The PDK used here is ASAP7 with modified .lib files: the timing, capacitance and power values were changed, while the .lef, .gds and wire RC files are unchanged. All results below are for the modified .lib, and differ from what the original PDK gives.

[src/rtl/fetch_unit.sv]
// fetch_unit -- instruction-fetch stage of the SimpleRISC pipeline.
//
// Owns the PC and drives a synchronous instruction memory that returns data
// one cycle after the read is issued. A one-entry skid buffer catches the
// response that is already in flight when a downstream stall arrives, so the
// stream resumes without a bubble. It redirects on taken branches, freezes
// after fetching a halt word (opcode 5'b11111), and inserts NOP bubbles when
// nothing real is available.
//
// Optional build macro FETCH_PERF_EN adds two free-running performance
// counters (perf_fetched, perf_bubbles).
//
// Ports:
//   clk           clock, all state on rising edge
//   reset         synchronous, active-high reset
//   stall         hold IF/OF latch and PC (downstream interlock)
//   isBranchTaken redirect/flush request from execute (beats stall and halt)
//   branchPC      redirect target, used as-is
//   imem_addr     instruction memory read address (= internal PC)
//   imem_en       read issue strobe; data returns next cycle
//   imem_data     read data for the address issued the previous cycle
//   inst/pc/valid IF/OF latch (valid=0 marks a bubble)
//   halted        fetch frozen after a halt
//   perf_fetched  (FETCH_PERF_EN) edges where a valid inst entered the latch
//   perf_bubbles  (FETCH_PERF_EN) unstalled edges where a bubble was latched
module fetch_unit #(
  parameter logic [31:0] RESET_PC = 32'h0000_0000,
  parameter logic [31:0] PC_STEP  = 32'd4,
  parameter logic [31:0] NOP_INST = 32'h6800_0000
) (
  input  logic        clk,
  input  logic        reset,
  input  logic        stall,
  input  logic        isBranchTaken,
  input  logic [31:0] branchPC,
  output logic [31:0] imem_addr,
  output logic        imem_en,
  input  logic [31:0] imem_data,
  output logic [31:0] inst,
  output logic [31:0] pc,
  output logic        valid,
  output logic        halted
`ifdef FETCH_PERF_EN
  ,
  output logic [31:0] perf_fetched,
  output logic [31:0] perf_bubbles
`endif
);

  typedef enum logic {RUN = 1'b0, HALT = 1'b1} state_t;

  state_t      state_reg, state_next;

  logic [31:0] pc_reg;          // next fetch address
  logic        req_valid_reg;   // a read was issued last cycle
  logic [31:0] req_pc_reg;      // address of that read
  logic        skid_valid_reg;
  logic [31:0] skid_inst_reg;
  logic [31:0] skid_pc_reg;
  logic [31:0] inst_reg;
  logic [31:0] pc_out_reg;
  logic        valid_reg;

  // Word that would enter the latch this edge. The skid always holds the
  // older word, so it takes precedence over a live response.
  logic        load_any;
  logic [31:0] load_inst;
  logic [31:0] load_pc;
  logic        halt_load;

  assign load_inst = skid_valid_reg ? skid_inst_reg : imem_data;
  assign load_pc   = skid_valid_reg ? skid_pc_reg   : req_pc_reg;
  assign load_any  = ~isBranchTaken & ~stall & (skid_valid_reg | req_valid_reg);
  assign halt_load = load_any & (load_inst[31:27] == 5'b11111);

  // State register
  always_ff @(posedge clk) begin
    if (reset) state_reg <= RUN;
    else       state_reg <= state_next;
  end

  // Next-state logic
  always_comb begin
    state_next = state_reg;
    if (isBranchTaken)  state_next = RUN;
    else if (halt_load) state_next = HALT;
  end

  // Output logic
  always_comb begin
    halted  = (state_reg == HALT);
    imem_en = (state_reg == RUN) & ~stall & ~isBranchTaken;
  end

  assign imem_addr = pc_reg;
  assign inst      = inst_reg;
  assign pc        = pc_out_reg;
  assign valid     = valid_reg;

  // PC, request tracking, skid buffer and IF/OF latch
  always_ff @(posedge clk) begin
    if (reset) begin
      pc_reg         <= RESET_PC;
      req_valid_reg  <= 1'b0;
      req_pc_reg     <= 32'h0;
      skid_valid_reg <= 1'b0;
      skid_inst_reg  <= 32'h0;
      skid_pc_reg    <= 32'h0;
      inst_reg       <= NOP_INST;
      pc_out_reg     <= 32'h0;
      valid_reg      <= 1'b0;
    end else if (isBranchTaken) begin
      // Flush everything in flight; the redirected read issues next cycle.
      pc_reg         <= branchPC;
      req_valid_reg  <= 1'b0;
      skid_valid_reg <= 1'b0;
      inst_reg       <= NOP_INST;
      valid_reg      <= 1'b0;
    end else begin
      if (imem_en) begin
        req_valid_reg <= 1'b1;
        req_pc_reg    <= pc_reg;
        pc_reg        <= pc_reg + PC_STEP;
      end else begin
        req_valid_reg <= 1'b0;
      end

      if (stall) begin
        // No read issues while stalled, so at most one response lands here.
        if (req_valid_reg) begin
          skid_valid_reg <= 1'b1;
          skid_inst_reg  <= imem_data;
          skid_pc_reg    <= req_pc_reg;
        end
      end else begin
        if (load_any) begin
          inst_reg       <= load_inst;
          pc_out_reg     <= load_pc;
          valid_reg      <= 1'b1;
          skid_valid_reg <= 1'b0;
        end else begin
          inst_reg  <= NOP_INST;
          valid_reg <= 1'b0;
        end
        // A halt parks the PC just past itself and drops the read issued
        // alongside it, so nothing younger than the halt ever reaches the latch.
        if (halt_load) begin
          pc_reg        <= load_pc + PC_STEP;
          req_valid_reg <= 1'b0;
        end
      end
    end
  end

`ifdef FETCH_PERF_EN
  logic [31:0] perf_fetched_reg;
  logic [31:0] perf_bubbles_reg;

  always_ff @(posedge clk) begin
    if (reset) begin
      perf_fetched_reg <= 32'h0;
      perf_bubbles_reg <= 32'h0;
    end else if (~stall) begin
      if (load_any) perf_fetched_reg <= perf_fetched_reg + 32'd1;
      else          perf_bubbles_reg <= perf_bubbles_reg + 32'd1;
    end
  end

  assign perf_fetched = perf_fetched_reg;
  assign perf_bubbles = perf_bubbles_reg;
`endif

endmodule
[config.mk]
export PLATFORM = asap7
export DESIGN_NAME = fetch_unit
export DESIGN_NICKNAME = d
export VERILOG_FILES = /design/src/rtl/fetch_unit.sv
export SDC_FILE = /design/constraint.sdc
export NUM_CORES = 1
export LEC_CHECK = 0
export ABC_AREA = 1
export BC_NLDM_LIB_FILES = /design/modified/asap7sc7p5t_AO_RVT_FF_nldm_211120.lib /design/modified/asap7sc7p5t_INVBUF_RVT_FF_nldm_220122.lib /design/modified/asap7sc7p5t_OA_RVT_FF_nldm_211120.lib /design/modified/asap7sc7p5t_SIMPLE_RVT_FF_nldm_211120.lib /design/modified/asap7sc7p5t_SEQ_RVT_FF_nldm_220123.lib
export BUFFER_PORTS_ARGS = -buffer_cell BUFx2_ASAP7_75t_R
export CORE_MARGIN = 1
export CORE_UTILIZATION = 58
export CORNER = BC
export DETAILED_ROUTE_END_ITERATION = 10
export GPL_TIMING_DRIVEN = 1
export PLACE_DENSITY = 0.78
export SYNTH_ARGS = -nofsm -noshare
export SYNTH_HDL_FRONTEND = slang
export SYNTH_SLANG_ARGS = --single-unit
[constraint.sdc]
# times in ps, capacitances in fF
create_clock -name clk -period 247 [get_ports clk]
set_input_delay 12.35 -clock clk [delete_from_list [all_inputs] [get_ports clk]]
set_output_delay 12.35 -clock clk [all_outputs]
set_load 10 [all_outputs]
[asap7_excerpts/config.mk]
# Excerpt of asap7/config.mk
# The design's config.mk overrides what is set with ?=.
export DONT_USE_CELLS          = *x1p*_ASAP7* *xp*_ASAP7*
export DONT_USE_CELLS          += SDF* ICG*
export PLACE_DENSITY ?= 0.60
export MIN_ROUTING_LAYER       ?= M2
export MIN_CLK_ROUTING_LAYER   ?= M4
export MAX_ROUTING_LAYER       ?= M7
[asap7_excerpts/tech.lef]
# Excerpt of asap7/lef/asap7_tech_1x_201209.lef
LAYER M2
  TYPE ROUTING ;
  DIRECTION HORIZONTAL ;
  WIDTH 0.018 ;
  PITCH 0.045 0.036 ;
END M2
LAYER M3
  TYPE ROUTING ;
  DIRECTION VERTICAL ;
  PITCH 0.036 ;
  WIDTH 0.018 ;
END M3
LAYER M4
  TYPE ROUTING ;
  DIRECTION HORIZONTAL ;
  PITCH 0.048 ;
  WIDTH 0.024 ;
END M4
LAYER M5
  TYPE ROUTING ;
  DIRECTION VERTICAL ;
  PITCH 0.048 ;
  WIDTH 0.024 ;
END M5
LAYER M6
  TYPE ROUTING ;
  DIRECTION HORIZONTAL ;
  PITCH 0.064 ;
  WIDTH 0.032 ;
END M6
LAYER M7
  TYPE ROUTING ;
  DIRECTION VERTICAL ;
  PITCH 0.064 ;
  WIDTH 0.032 ;
  TYPE ROUTING ;
  DIRECTION VERTICAL ;
END M7
# Excerpt of asap7/lef/asap7sc7p5t_28_R_1x_220121a.lef
SITE asap7sc7p5t
  CLASS CORE ;
  SIZE 0.054 BY 0.270 ;
END asap7sc7p5t
[asap7_excerpts/setRC.tcl]
# Excerpt of asap7/setRC.tcl
# kohm/um and fF/um, for estimates until the routed wires are extracted.
set_layer_rc -layer M2 -resistance 4.62311E-02 -capacitance 1.84542E-01
set_layer_rc -layer M3 -resistance 3.63251E-02 -capacitance 1.53955E-01
set_layer_rc -layer M4 -resistance 2.03083E-02 -capacitance 1.89434E-01
set_layer_rc -layer M5 -resistance 1.93005E-02 -capacitance 1.71593E-01
set_layer_rc -layer M6 -resistance 1.18619E-02 -capacitance 1.76146E-01
set_layer_rc -layer M7 -resistance 1.25311E-02 -capacitance 1.47030E-01
set_wire_rc -signal -resistance 3.23151E-02 -capacitance 1.73323E-01
set_wire_rc -clock -resistance 5.13971E-02 -capacitance 1.44549E-01
[asap7_excerpts/modified/cells.lib]
/* Modified .lib (not the original ASAP7 values) */
/* Excerpt of the modified library that the flow read. It holds, for a selection of cell families,
   the type with the most total area after synthesis of the first run. It also covers part of the
   worst setup path after layout of the first run. Delay tables are given for some arcs of that
   path, cut to the rows and columns near its slews and loads. The other tables are samples, cut to
   their first index points. All files have the units and conditions of the first. Everything else
   is left out. */
/* /design/modified/asap7sc7p5t_AO_RVT_FF_nldm_211120.lib (modified) */
library (asap7sc7p5t_AO_RVT_FF_nldm_211120) {
  delay_model : table_lookup;
  capacitive_load_unit (1,ff);
  leakage_power_unit : "1pW";
  time_unit : "1ps";
  voltage_unit : "1V";
  input_threshold_pct_fall : 50;
  input_threshold_pct_rise : 50;
  nom_voltage : 0.77;
  output_threshold_pct_fall : 50;
  output_threshold_pct_rise : 50;
  slew_lower_threshold_pct_fall : 10;
  slew_lower_threshold_pct_rise : 10;
  slew_upper_threshold_pct_fall : 90;
  slew_upper_threshold_pct_rise : 90;
  lu_table_template (delay_template_7x7_x1) {
    variable_1 : input_net_transition;
    variable_2 : total_output_net_capacitance;
  }
  power_lut_template (power_template_7x7_x1) {
    variable_1 : input_transition_time;
    variable_2 : total_output_net_capacitance;
  }
  cell (AO21x1_ASAP7_75t_R) {
    area : 0.08748;
    leakage_power () {
      value : 46.7486;
    }
    pin (Y) {
      direction : output;
      function : "(A1 * A2) + (B)";
      internal_power () {
        related_pin : "B";
        when : "(!A1 * !A2)";
        rise_power (power_template_7x7_x1) {
          index_1 ("5, 10");
          index_2 ("0.72, 1.44, 2.88");
          values ( \
            "0.0834572, 0.0873834, 0.0907883", \
            "0.0794499, 0.0826807, 0.0862049" \
          );
        }
      }
    }
    pin (A1) {
      direction : input;
      capacitance : 0.514607;
    }
    pin (A2) {
      direction : input;
      capacitance : 0.526364;
    }
    pin (B) {
      direction : input;
      capacitance : 0.526604;
    }
  }
  cell (AOI21x1_ASAP7_75t_R) {
    area : 0.11664;
    pin (Y) {
      direction : output;
      function : "(!A1 * !B) + (!A2 * !B)";
      timing () {
        related_pin : "A2";
        timing_sense : negative_unate;
        timing_type : combinational;
        cell_rise (delay_template_7x7_x1) {
          index_1 ("5, 10, 20");
          index_2 ("0.36, 0.72");
          values ( \
            "6.68523, 7.65171", \
            "7.84321, 8.86321", \
            "9.48888, 10.6903" \
          );
        }
      }
    }
    pin (A1) {
      direction : input;
      capacitance : 1.02903;
    }
    pin (A2) {
      direction : input;
      capacitance : 0.904509;
    }
    pin (B) {
      direction : input;
      capacitance : 1.03054;
    }
  }
}
/* /design/modified/asap7sc7p5t_INVBUF_RVT_FF_nldm_220122.lib (modified) */
library (asap7sc7p5t_INVBUF_RVT_FF_nldm_211120) {
  lu_table_template (delay_template_7x7_x1) {
    variable_1 : input_net_transition;
    variable_2 : total_output_net_capacitance;
  }
  cell (BUFx2_ASAP7_75t_R) {
    area : 0.0729;
    leakage_power () {
      value : 55.6663;
    }
    pin (Y) {
      direction : output;
      function : "A";
      timing () {
        related_pin : "A";
        timing_sense : positive_unate;
        timing_type : combinational;
        cell_rise (delay_template_7x7_x1) {
          index_1 ("10, 20");
          index_2 ("1.44, 2.88");
          values ( \
            "10.35, 12.011", \
            "12.3175, 13.9681" \
          );
        }
      }
    }
    pin (A) {
      direction : input;
      capacitance : 0.490486;
    }
  }
  cell (INVx11_ASAP7_75t_R) {
    area : 0.18954;
    pin (Y) {
      direction : output;
      function : "!A";
      timing () {
        related_pin : "A";
        timing_sense : negative_unate;
        timing_type : combinational;
        cell_fall (delay_template_7x7_x1) {
          index_1 ("20, 40");
          index_2 ("23.04, 46.08");
          values ( \
            "10.2467, 14.7975", \
            "13.0558, 18.9132" \
          );
        }
      }
    }
    pin (A) {
      direction : input;
      capacitance : 5.27544;
    }
  }
  cell (INVx1_ASAP7_75t_R) {
    area : 0.04374;
    leakage_power () {
      value : 22.8313;
    }
    pin (Y) {
      direction : output;
      function : "!A";
    }
    pin (A) {
      direction : input;
      capacitance : 0.512787;
    }
  }
}
/* /design/modified/asap7sc7p5t_OA_RVT_FF_nldm_211120.lib (modified) */
library (asap7sc7p5t_OA_RVT_FF_nldm_211120) {
  lu_table_template (delay_template_7x7_x1) {
    variable_1 : input_net_transition;
    variable_2 : total_output_net_capacitance;
  }
  power_lut_template (power_template_7x7_x1) {
    variable_1 : input_transition_time;
    variable_2 : total_output_net_capacitance;
  }
  cell (OAI21x1_ASAP7_75t_R) {
    area : 0.11664;
    leakage_power () {
      value : 91.5746;
    }
    pin (Y) {
      direction : output;
      function : "(!A1 * !A2) + (!B)";
      timing () {
        related_pin : "A1";
        timing_sense : negative_unate;
        timing_type : combinational;
        cell_fall (delay_template_7x7_x1) {
          index_1 ("10, 20, 40");
          index_2 ("0.72, 1.44");
          values ( \
            "3.84085, 4.83995", \
            "4.46316, 5.5986", \
            "5.29236, 6.73391" \
          );
        }
      }
      internal_power () {
        related_pin : "B";
        when : "(!A1 * A2)";
        rise_power (power_template_7x7_x1) {
          index_1 ("5, 10, 20");
          index_2 ("0.72, 1.44");
          values ( \
            "0.282449, 0.28791", \
            "0.275905, 0.279201", \
            "0.275983, 0.278485" \
          );
        }
      }
    }
    pin (A1) {
      direction : input;
      capacitance : 1.02854;
    }
    pin (A2) {
      direction : input;
      capacitance : 0.895504;
    }
    pin (B) {
      direction : input;
      capacitance : 1.14448;
    }
  }
}
/* /design/modified/asap7sc7p5t_SIMPLE_RVT_FF_nldm_211120.lib (modified) */
library (asap7sc7p5t_SIMPLE_RVT_FF_nldm_250407) {
  lu_table_template (delay_template_7x7) {
    variable_1 : input_net_transition;
    variable_2 : total_output_net_capacitance;
  }
  cell (AND3x1_ASAP7_75t_R) {
    area : 0.08748;
    cell_leakage_power : 54.1651;
    leakage_power () {
      value : 54.1651;
    }
    pin (Y) {
      direction : output;
      function : "(A * B * C)";
      timing () {
        related_pin : "A";
        timing_sense : positive_unate;
        timing_type : combinational;
        cell_rise (delay_template_7x7) {
          index_1 ("5, 10");
          index_2 ("0.72, 1.44");
          values ( \
            "11.2241, 13.0483", \
            "12.1189, 13.9329" \
          );
        }
      }
    }
    pin (A) {
      direction : input;
      capacitance : 0.685988;
    }
    pin (B) {
      direction : input;
      capacitance : 0.643069;
    }
    pin (C) {
      direction : input;
      capacitance : 0.677688;
    }
  }
  cell (NAND2x1_ASAP7_75t_R) {
    area : 0.08748;
    cell_leakage_power : 43.0835;
    leakage_power () {
      value : 43.0835;
    }
    pin (Y) {
      direction : output;
      function : "(!A) + (!B)";
    }
    pin (A) {
      direction : input;
      capacitance : 0.927923;
    }
    pin (B) {
      direction : input;
      capacitance : 0.929273;
    }
  }
  cell (NAND2x2_ASAP7_75t_R) {
    area : 0.1458;
    pin (Y) {
      direction : output;
      function : "(!A) + (!B)";
      timing () {
        related_pin : "A";
        timing_sense : negative_unate;
        timing_type : combinational;
        cell_rise (delay_template_7x7) {
          index_1 ("20, 40");
          index_2 ("2.88, 5.76, 11.52");
          values ( \
            "14.8014, 18.9546, 26.7802", \
            "19.6972, 25.1129, 33.8522" \
          );
        }
      }
    }
    pin (A) {
      direction : input;
      capacitance : 1.80522;
    }
    pin (B) {
      direction : input;
      capacitance : 1.91071;
    }
  }
  cell (NOR2x1_ASAP7_75t_R) {
    area : 0.08748;
    cell_leakage_power : 23.3952;
    leakage_power () {
      value : 23.3952;
    }
    pin (Y) {
      direction : output;
      function : "(!A * !B)";
      timing () {
        related_pin : "A";
        timing_sense : negative_unate;
        timing_type : combinational;
        cell_fall (delay_template_7x7) {
          index_1 ("10, 20, 40, 80");
          index_2 ("0.72, 1.44");
          values ( \
            "8.47459, 10.2766", \
            "10.7685, 13.0528", \
            "13.8616, 16.8677", \
            "18.0619, 21.9238" \
          );
        }
      }
    }
    pin (A) {
      direction : input;
      capacitance : 1.14391;
    }
    pin (B) {
      direction : input;
      capacitance : 1.1594;
    }
  }
  cell (OR2x2_ASAP7_75t_R) {
    area : 0.08748;
    cell_leakage_power : 55.5355;
    leakage_power () {
      value : 55.5355;
    }
    pin (Y) {
      direction : output;
      function : "(A) + (B)";
      timing () {
        related_pin : "A";
        timing_sense : positive_unate;
        timing_type : combinational;
        cell_rise (delay_template_7x7) {
          index_1 ("5, 10, 20");
          index_2 ("1.44, 2.88");
          values ( \
            "9.42724, 10.9817", \
            "10.4573, 12.0078", \
            "12.3987, 13.9491" \
          );
        }
      }
    }
    pin (A) {
      direction : input;
      capacitance : 0.447813;
    }
    pin (B) {
      direction : input;
      capacitance : 0.446193;
    }
  }
  cell (XOR2x2_ASAP7_75t_R) {
    area : 0.16038;
    cell_leakage_power : 164.029;
    leakage_power () {
      value : 164.029;
    }
    pin (Y) {
      direction : output;
      function : "(A * !B) + (!A * B)";
      timing () {
        related_pin : "A";
        timing_sense : non_unate;
        timing_type : combinational;
        cell_rise (delay_template_7x7) {
          index_1 ("5, 10, 20");
          index_2 ("1.44, 2.88");
          values ( \
            "14.7867, 16.4416", \
            "15.7259, 17.3835", \
            "17.3595, 19.0184" \
          );
        }
      }
    }
    pin (A) {
      direction : input;
      capacitance : 0.926118;
    }
    pin (B) {
      direction : input;
      capacitance : 1.00602;
    }
  }
}
/* /design/modified/asap7sc7p5t_SEQ_RVT_FF_nldm_220123.lib (modified) */
library (asap7sc7p5t_SEQ_RVT_FF_nldm_220123) {
  lu_table_template (delay_template_7x7) {
    variable_1 : input_net_transition;
    variable_2 : total_output_net_capacitance;
  }
  power_lut_template (passive_power_template_7x1) {
    variable_1 : input_transition_time;
  }
  cell (DFFHQNx1_ASAP7_75t_R) {
    area : 0.2916;
    leakage_power () {
      value : 128.093;
    }
    pin (QN) {
      direction : output;
      function : "IQN";
    }
    pin (CLK) {
      direction : input;
      capacitance : 0.52201;
      internal_power () {
        when : "(!D * !QN)";
        fall_power (passive_power_template_7x1) {
          index_1 ("5, 10");
          values ( \
            "0.532855, 0.528554" \
          );
        }
      }
    }
    pin (D) {
      direction : input;
      capacitance : 0.62135;
    }
    ff (IQN,IQNN) {
      clocked_on : "CLK";
      next_state : "!D";
    }
  }
  cell (DFFHQNx3_ASAP7_75t_R) {
    area : 0.32076;
    pin (QN) {
      direction : output;
      function : "IQN";
      timing () {
        related_pin : "CLK";
        timing_sense : non_unate;
        timing_type : rising_edge;
        cell_rise (delay_template_7x7) {
          index_1 ("5, 10, 20");
          index_2 ("1.44, 2.88, 5.76");
          values ( \
            "49.8723, 53.3832, 59.0825", \
            "51.6389, 55.1576, 60.8624", \
            "54.5756, 58.0827, 63.78" \
          );
        }
      }
    }
    pin (CLK) {
      direction : input;
      capacitance : 0.522174;
    }
    pin (D) {
      direction : input;
      capacitance : 0.621641;
    }
    ff (IQN,IQNN) {
      clocked_on : "CLK";
      next_state : "!D";
    }
  }
}
The following results are with the modified .lib, not the original.
**Use of the excerpt's cells after synthesis of the first run**

Cells by type:

| cell type | number | area of all instances (um^2) |
|---|---|---|
| DFFHQNx1 | 196 | 57.154 |
| AO21x1 | 201 | 17.583 |
| OAI21x1 | 145 | 16.913 |
| INVx1 | 290 | 12.685 |
| NOR2x1 | 119 | 10.410 |
| BUFx2 | 130 | 9.477 |
| NAND2x1 | 76 | 6.648 |
| AND3x1 | 40 | 3.499 |
| XOR2x2 | 15 | 2.406 |
| OR2x2 | 26 | 2.274 |
| AOI21x1 | 7 | 0.816 |
| NAND2x2 | 3 | 0.437 |
| INVx11 | 1 | 0.190 |
| other types (26) | 244 | 29.247 |
| total | 1,493 | 169.740 |

**Slew, load and delay along the final worst setup path of the first run**

With extracted wires. A load is pins plus wire; the timer also models wire resistance, so a delay can differ from the table's value at that load.

- Path kind: register to register
- Launch clock arrival: 44.8 ps

Arcs:

| cell type | pins | edge in and out | input wire delay (ps) | slew at the input (ps) | load (fF) | arc delay (ps) |
|---|---|---|---|---|---|---|
| DFFHQNx3 | CLK->QN | rise->rise | 0.0 | 10.2 | 2.12 | 53.3 |
| BUFx6f | A->Y | rise->rise | 0.2 | 20.5 | 37.64 | 18.6 |
| INVx11 | A->Y | rise->fall | 4.9 | 36.6 | 41.75 | 10.8 |
| OA21x2 | A2->Y | fall->fall | 2.7 | 29.9 | 17.94 | 24.0 |
| NAND2x2 | A->Y | fall->rise | 2.1 | 32.7 | 3.28 | 18.5 |
| NOR2x1 | A->Y | rise->fall | 0.2 | 20.6 | 1.21 | 12.4 |
| BUFx3 | A->Y | fall->fall | 0.1 | 13.2 | 31.07 | 24.0 |
| NAND2x1 | A->Y | fall->rise | 9.9 | 52.6 | 1.08 | 20.3 |
| OAI21x1 | A1->Y | rise->fall | 0.1 | 21.1 | 1.01 | 4.9 |
| AOI21x1 | A2->Y | fall->rise | 0.1 | 6.2 | 0.58 | 7.6 |
| BUFx2 | A->Y | rise->rise | 0.0 | 16.8 | 0.75 | 10.9 |

- Data arrival time: 270.5 ps
- Data required time: 282.7 ps
- Setup slack: 12.2 ps

The following results are with the modified .lib, not the original.
==> impl_metrics.py, run 1 <==
metrics = {
    "placement": {
        "hpwlAfterDp_um": 2870,
        "globalplace.congestion": 0.627,
        "port_buffers": 166,
    },
    "timing": {
        "finalCriticalPeriod_ps": 235,
        "period_share": 0.951,
        "rsz0062_at_grt": "no",
        "relSlewSlack": 0.669,
        "report.final.slew_viol_count": 0,
        "clock_skew_ps": 7.80,
        "setup_viol": 0,
        "tns_ps": 0,
        "finalHoldViolCount": 0,
        "worst_pin_slew_ps": 106,
        "fmax_mhz": 4260,
    },
    "pwr": {
        "p_leak_nw": 91.6,
        "p_per_area_mw_per_mm2": 12300,
        "clock_power_share": 0.413,
        "power.internal_w": 0.00161,
        "switching_share": 0.345,
        "ir_drop_uv": 6980,
        "seqPwrFrac": 0.389,
        "p_comb_frac": 0.198,
        "p_sw_w": 0.000847,
    },
    "worst_setup_path": {
        "critPathLaunchType": "flip-flop",
        "worstPathCellList": "BUFx6f -> INVx11 -> OA21x2 -> NAND2x2 -> NOR2x1 -> BUFx3 -> NAND2x1 -> OAI21x1 -> AOI21x1 -> BUFx2",
        "cp_num_cells": 10,
        "worst-r2r-setup-slack_ps": 12,
        "crit_path_top_delay_cell": "DFFHQNx3",
        "reg2reg_depth": 10,
        "end_kind": "flip-flop",
        "arrival_ps": 271,
        "path_delay_family": "buffers and inverters",
        "cp.required_ps": 283,
        "crit_type": "flip-flop to flip-flop",
        "cp_num_buf_inv": 4,
        "worst-path-max-fanout": 29,
        "slowest_delay_ps": 53,
    },
    "synthesis": {
        "ys_seq_elements": 196,
        "async_flop_share": 0,
        "yosysUniqueCellTypes": 39,
        "synth_area_um2": 170,
        "synth_area_per_cell_um2": 0.114,
        "yosysWarnings": 1,
        "synth_top_flop_cell": "DFFHQNx1",
        "seq_area_frac_synth": 0.337,
        "synth.largest_area_cell": "DFFHQNx1",
        "syn_inst": 1493,
        "synthTopCellsByCount": "INVx1 (290), AO21x1 (201), DFFHQNx1 (196)",
        "synth_top_area_frac": 0.337,
        "synth_fp_nets": 1561,
        "yosysMostFrequentCell": "INVx1",
        "synthTopCellsByArea": "DFFHQNx1 (34%), AO21x1 (10%), OAI21x1 (10%)",
    },
    "clock_tree": {
        "numCtsBuffers": 17,
        "clk_latency_ps": 48,
        "cts_root_buffer": "BUFx4",
        "cts_max_path_buffers": 2,
        "htree_num_levels": 4,
        "postCtsResizedCells": 0,
        "cts.sink_count": 196,
        "cts_tree": "done",
        "clkTransAtPathRegs_ps": 12,
    },
    "global_route": {
        "grt-ovfl-total": 0,
        "grt_pass1_vias": 12800,
        "grt_max_degree": 51,
        "grt_pass1_wl_um": 6400,
        "gr-usage-all-layers": 0.137,
    },
    "floorplan": {
        "rows": 63,
        "core_area_um2": 290,
        "dieWidth_um": 19.1,
        "die_y_um": 19.1,
        "start_util": 0.585,
        "die-area_um2": 365,
        "io_pins": 167,
    },
    "routing": {
        "via_per_inst": 7.23,
        "ant_nets": 0,
        "first_pass_iters": 5,
        "routed-via-count": 13800,
        "postRouteWirelength_um": 4200,
        "drt_iter0_drc": 296,
        "wl_per_cell_um": 2.20,
        "route.detailed.drc": 0,
    },
    "final_layout": {
        "syn2layout_area_growth_pct": 17.4,
        "final_layout_size_suffix_gt1_frac": 0.344,
        "final_core_utilization": 0.687,
        "antenna_cells": 0,
        "nNetsFinal": 1841,
    },
    "worst_hold_path": {
        "worstHoldPathCells": 7,
        "hold_path.class": "primary input to flip-flop",
    },
    "run_status": {
        "outcome": "complete, no violations",
    },
    "run": {
        "max_cap_viol_count": 0,
    },
}
placed cells by master (no fill, tap or decap), drive strengths merged:
| master | synthesis | routed |
|---|---|---|
| NOR2 | 132 | 132 |
| OA21 | 16 | 17 |
| XNOR2 | 3 | 3 |
| AO32 | 29 | 29 |
| NAND3 | 3 | 3 |
| OA31 | 4 | 4 |
| OA221 | 1 | 1 |
| CKINVDC | 0 | 11 |
| INV | 300 | 304 |
| AND4 | 5 | 5 |
| AOI21 | 7 | 7 |
| AOI22 | 3 | 3 |
| AND2 | 41 | 41 |
| AO21 | 201 | 201 |
| OR4 | 19 | 19 |
| OR3 | 9 | 9 |
| AND3 | 41 | 41 |
| NAND2 | 79 | 79 |
| BUF | 150 | 427 |
| XOR2 | 17 | 17 |
| DFFHQN | 196 | 196 |
| OR2 | 27 | 27 |
| OAI21 | 145 | 145 |
| AND5 | 2 | 2 |
| AO22 | 3 | 3 |
| OAI22 | 25 | 25 |
| OA211 | 35 | 35 |
stage by stage:
stage          hold slack (ps)  setup WS, ps  power [W]  cell area [µm²]  cells
3_5_place_dp              19.3          13.5    0.00138              176   1664
2_1_floorplan             10.3          48.2    0.00129              170   1493
4_1_cts                  0.702          8.54    0.00244              198   1896
3_3_place_gp              19.4          16.9    0.00138              176   1664
5_1_grt                 0.0791          6.19    0.00251              199   1912
6_report                  1.92          12.2    0.00246              199   1912
layout make-up:
| class | instances | area [µm²] |
|---|---|---|
| clock buffers | 17 | 3.37 |
| inverters | 300 | 13.5 |
| well taps | 126 | 3.67 |
| flip-flops and latches | 196 | 57.2 |
| multi-input cells | 848 | 86.6 |
| fillers | 1400 | 91.0 |
| repair buffers | 410 | 30.7 |
| clock inverters | 15 | 4.20 |
cell families (layout without fill, tap and decap cells):
kind of cell,Yosys count,in the layout,synth area share
compound gates,469,470,0.295
xor+xnor,20,20,0.0191
buf+inv,450,742,0.153
flops,196,196,0.337
simple gates,358,358,0.196
worst reg2reg max path, stage delays in order, from the launching register on:
cell and delay [ps]:
DFFHQNx3 53, BUFx6f 19, INVx11 16, OA21x2 27
NAND2x2 21, NOR2x1 13, BUFx3 24, NAND2x1 30
OAI21x1 5, AOI21x1 8, BUFx2 11
what timing repair did:
item | 4_1_cts | 5_1_grt
hold endpoints to repair | 95 | 17
setup buffers | 0 | 0
hold buffers | 200 | 15
setup endpoints to repair | 0 | 2
per-layer routing:
layer  share of wire  routed length, µm  track usage  vias to the layer above
M3              0.51               2120        0.293                     1045
M5             0.026                111       0.0293                        2
M4              0.13                530       0.0392                      134
M1                 -                  -            -                     5306
M7                 0                  0            0                        -
M2              0.34               1430        0.302                     7336
M6            0.0012                  5            0                        0
final timing paths:
path | start | endpoint
max | skid_valid_reg | imem_addr[26]
min | branchPC[5] | imem_addr[5]
max reg2reg | skid_valid_reg | imem_addr[26]
min reg2reg | inst[30] | inst[30]
power by group through the flow:
stage	Combinational [W]	Clock [W]	Sequential, W
2_1_floorplan	0.000324	0	0.000969
3_3_place_gp	0.000396	0	0.000980
3_5_place_dp	0.000399	0	0.000980
4_1_cts	0.000474	0.00101	0.000957
5_1_grt	0.000504	0.00105	0.000957
6_report	0.000486	0.00101	0.000956
Note: power is estimated with default switching activity, not from simulation.
==> run 2: changes to the inputs <==
--- a/config.mk
+++ b/config.mk
@@ -5,7 +5,7 @@
 export SDC_FILE = /design/constraint.sdc
 export NUM_CORES = 1
 export LEC_CHECK = 0
-export ABC_AREA = 1
+export ABC_AREA = 0
 export BC_NLDM_LIB_FILES = /design/modified/asap7sc7p5t_AO_RVT_FF_nldm_211120.lib /design/modified/asap7sc7p5t_INVBUF_RVT_FF_nldm_220122.lib /design/modified/asap7sc7p5t_OA_RVT_FF_nldm_211120.lib /design/modified/asap7sc7p5t_SIMPLE_RVT_FF_nldm_211120.lib /design/modified/asap7sc7p5t_SEQ_RVT_FF_nldm_220123.lib
 export BUFFER_PORTS_ARGS = -buffer_cell BUFx2_ASAP7_75t_R
 export CORE_MARGIN = 1
@@ -13,7 +13,7 @@
 export CORNER = BC
 export DETAILED_ROUTE_END_ITERATION = 10
 export GPL_TIMING_DRIVEN = 1
-export PLACE_DENSITY = 0.78
+export PLACE_DENSITY = 0.82
 export SYNTH_ARGS = -nofsm -noshare
 export SYNTH_HDL_FRONTEND = slang
 export SYNTH_SLANG_ARGS = --single-unit
The following results are with the modified .lib, not the original.
==> run 2 against run 1 <==
Sequential cell count is the same; first-iteration DRC count rose by 38%; design area shrank 7.2%; power grew 3.8%; count of clock-buffer cells in the layout stayed put; highest routed layer unchanged; synthesized area fell by 5.7%; die area is 5.1% lower.
==> impl_metrics.py, run 2 <==
metrics = {
    "pwr": {
        "p_per_area_mw_per_mm2": 13800,
        "ir_drop_uv": 6640,
        "power_w": 0.00255,
        "p_leak_nw": 91.5,
    },
    "synthesis": {
        "yosysMostFrequentCell": "BUFx2",
        "synthTopCellsByArea": "DFFHQNx1 (36%), BUFx2 (11%), OA211x2 (11%)",
        "synth_fp_nets": 1417,
        "synth_top_area_frac": 0.357,
        "syn_inst": 1349,
        "yosysWarnings": 1,
        "seq_area_frac_synth": 0.357,
        "synth.largest_area_cell": "DFFHQNx1",
        "ys_seq_elements": 196,
        "yosysUniqueCellTypes": 38,
        "synth_top_flop_cell": "DFFHQNx1",
        "synth_area_um2": 160,
        "async_flop_share": 0,
        "synth_area_per_cell_um2": 0.119,
        "synthTopCellsByCount": "BUFx2 (239), DFFHQNx1 (196), INVx1 (160)",
    },
    "final_layout": {
        "final_layout_size_suffix_gt1_frac": 0.484,
        "nNetsFinal": 1598,
        "fill_cells": 1252,
        "syn2layout_area_growth_pct": 15.4,
        "antenna_cells": 0,
        "final_cell_mix": "BUFx2 (381), DFFHQNx1 (195), INVx1 (159)",
        "final_common_cell": "BUFx2",
    },
    "clock_tree": {
        "hold_buffers": 210,
        "cts_root_buffer": "BUFx4",
        "numCtsBuffers": 17,
        "clkTransAtPathRegs_ps": 13,
        "cts.sink_count": 196,
        "postCtsResizedCells": 0,
        "clk_latency_ps": 45,
        "cts_setup_buffers": 0,
        "htree_num_levels": 4,
        "cts_tree": "done",
        "cts_max_path_buffers": 2,
    },
    "floorplan": {
        "die-area_um2": 346,
        "rows": 61,
        "dieWidth_um": 18.6,
        "core_area_um2": 273,
        "io_pins": 167,
        "start_util": 0.586,
        "die_y_um": 18.6,
    },
    "routing": {
        "ant_nets": 0,
        "first_pass_iters": 4,
        "via_per_inst": 7.64,
        "wl_per_cell_um": 2.29,
        "postRouteWirelength_um": 3810,
        "drt_iter0_drc": 409,
        "routed-via-count": 12700,
        "route.detailed.drc": 0,
    },
    "global_route": {
        "use_m4": 0.0442,
        "grt_pass1_wl_um": 5820,
        "grt_max_degree": 72,
        "busiest_layer": "M2",
        "grt-ovfl-total": 0,
        "m2_usage": 0.304,
        "grt_pass1_vias": 11500,
        "grtUsagem3": 0.264,
        "gr-usage-all-layers": 0.131,
    },
    "timing": {
        "period_share": 0.967,
        "rsz0062_at_grt": "no",
        "report.final.slew_viol_count": 0,
        "setup_viol": 0,
        "tns_ps": 0,
        "clock_skew_ps": 4.83,
        "finalCriticalPeriod_ps": 239,
        "fmax_mhz": 4190,
        "finalHoldViolCount": 0,
        "relSlewSlack": 0.642,
        "worst_pin_slew_ps": 115,
    },
    "worst_setup_path": {
        "arrival_ps": 275,
        "cp_num_buf_inv": 3,
        "worstPathCellList": "BUFx6f -> BUFx3 -> AO32x2 -> AND5x2 -> AND4x2 -> AOI21x1 -> AO221x1 -> OA211x2 -> BUFx2",
        "cp.required_ps": 283,
        "crit_type": "flip-flop to flip-flop",
        "worst-path-max-fanout": 27,
        "path_delay_family": "compound AO/OA/AOI/OAI gates",
        "end_kind": "flip-flop",
        "crit_path_top_delay_cell": "DFFHQNx3",
        "slowest_delay_ps": 59,
        "critPathLaunchType": "flip-flop",
    },
    "placement": {
        "hpwlAfterDp_um": 2530,
        "port_buffers": 166,
        "globalplace.congestion": 0.613,
    },
    "run": {
        "max_cap_viol_count": 0,
    },
    "run_status": {
        "outcome": "complete, no violations",
    },
    "worst_hold_path": {
        "hold_path.class": "primary input to flip-flop",
    },
}
run 2: changes by cell type in the layout (fill, tap and decap cells not counted), sizes merged, moves of 18 or more:
cell | before | now
INV | 304 | 162
OAI21 | 145 | 6
AO21 | 201 | 76
OA211 | 35 | 147
NOR2 | 132 | 59
NAND2 | 79 | 129
OR3 | 9 | 44
OA21 | 17 | 47
AND3 | 41 | 13
XNOR2 | 3 | 29
OAI22 | 25 | 0
AOI21 | 7 | 25
run 2: worst paths after layout:
path	startpoint	to	slack (ps)	depth (start not counted)
max	skid_valid_reg	imem_addr[28]	8	9
min	branchPC[22]	imem_addr[22]	2	5
max reg2reg	skid_valid_reg	imem_addr[28]	8	9
min reg2reg	valid	valid	35	1
run 2: stage by stage:
stage | area [µm²] | utilization | instances | setup WS (ps) | hold WS, ps
floorplan | 160 | - | 1349 | 36.7 | 11.9
global placement | 160 | 0.587 | 1418 | 23.8 | 20.8
detailed placement | 160 | 0.587 | 1418 | 20.9 | 21.2
CTS | 184 | 0.676 | 1660 | 13.2 | 0.135
global route | 185 | 0.677 | 1665 | 6.21 | 0.254
finish | 185 | 0.677 | 1665 | 8.08 | 1.53
run 2: final cells by class:
type	count	area [µm²]	area share
Clock inverter	15	5.54	0.0300
Tap cell	122	3.56	0.0192
Timing Repair Buffer	413	30.9	0.167
Clock buffer	17	3.37	0.0182
Inverter	160	7.01	0.0379
Sequential cell	196	57.2	0.309
Multi-Input combinational cell	742	77.2	0.418
run 2: tightest hold or removal path, delay by kind of cell:
kind,cells,cell delay [ps]
simple gates,1,7
compound gates,1,20
buf+inv,3,19
run 2: kinds of logic after synthesis:
logic type,after synthesis,share of synthesized area
buffers and inverters,411,0.161
DFF,196,0.357
and+or+nand+nor,348,0.198
xor gates and xnor gates,32,0.0321
AOI/OAI and AO/OA,362,0.252
run 2: power by group:
part / switching [W] / total, W / leakage (nW) / internal, W
clock: 0.000621 / 0.00117 / 4.33 / 0.000544
combinational: 0.000229 / 0.000432 / 60.0 / 0.000203
sequential: 0.0000404 / 0.000953 / 27.2 / 0.000912
total: 0.000891 / 0.00255 / 91.5 / 0.00166
run 2: per-layer routing:
metal | vias to the layer above | routed length, µm
M1 | 4771 | -
M2 | 6711 | 1300
M3 | 1099 | 1830
M4 | 141 | 573
M5 | 2 | 106
M6 | 0 | 1
M7 | - | 0
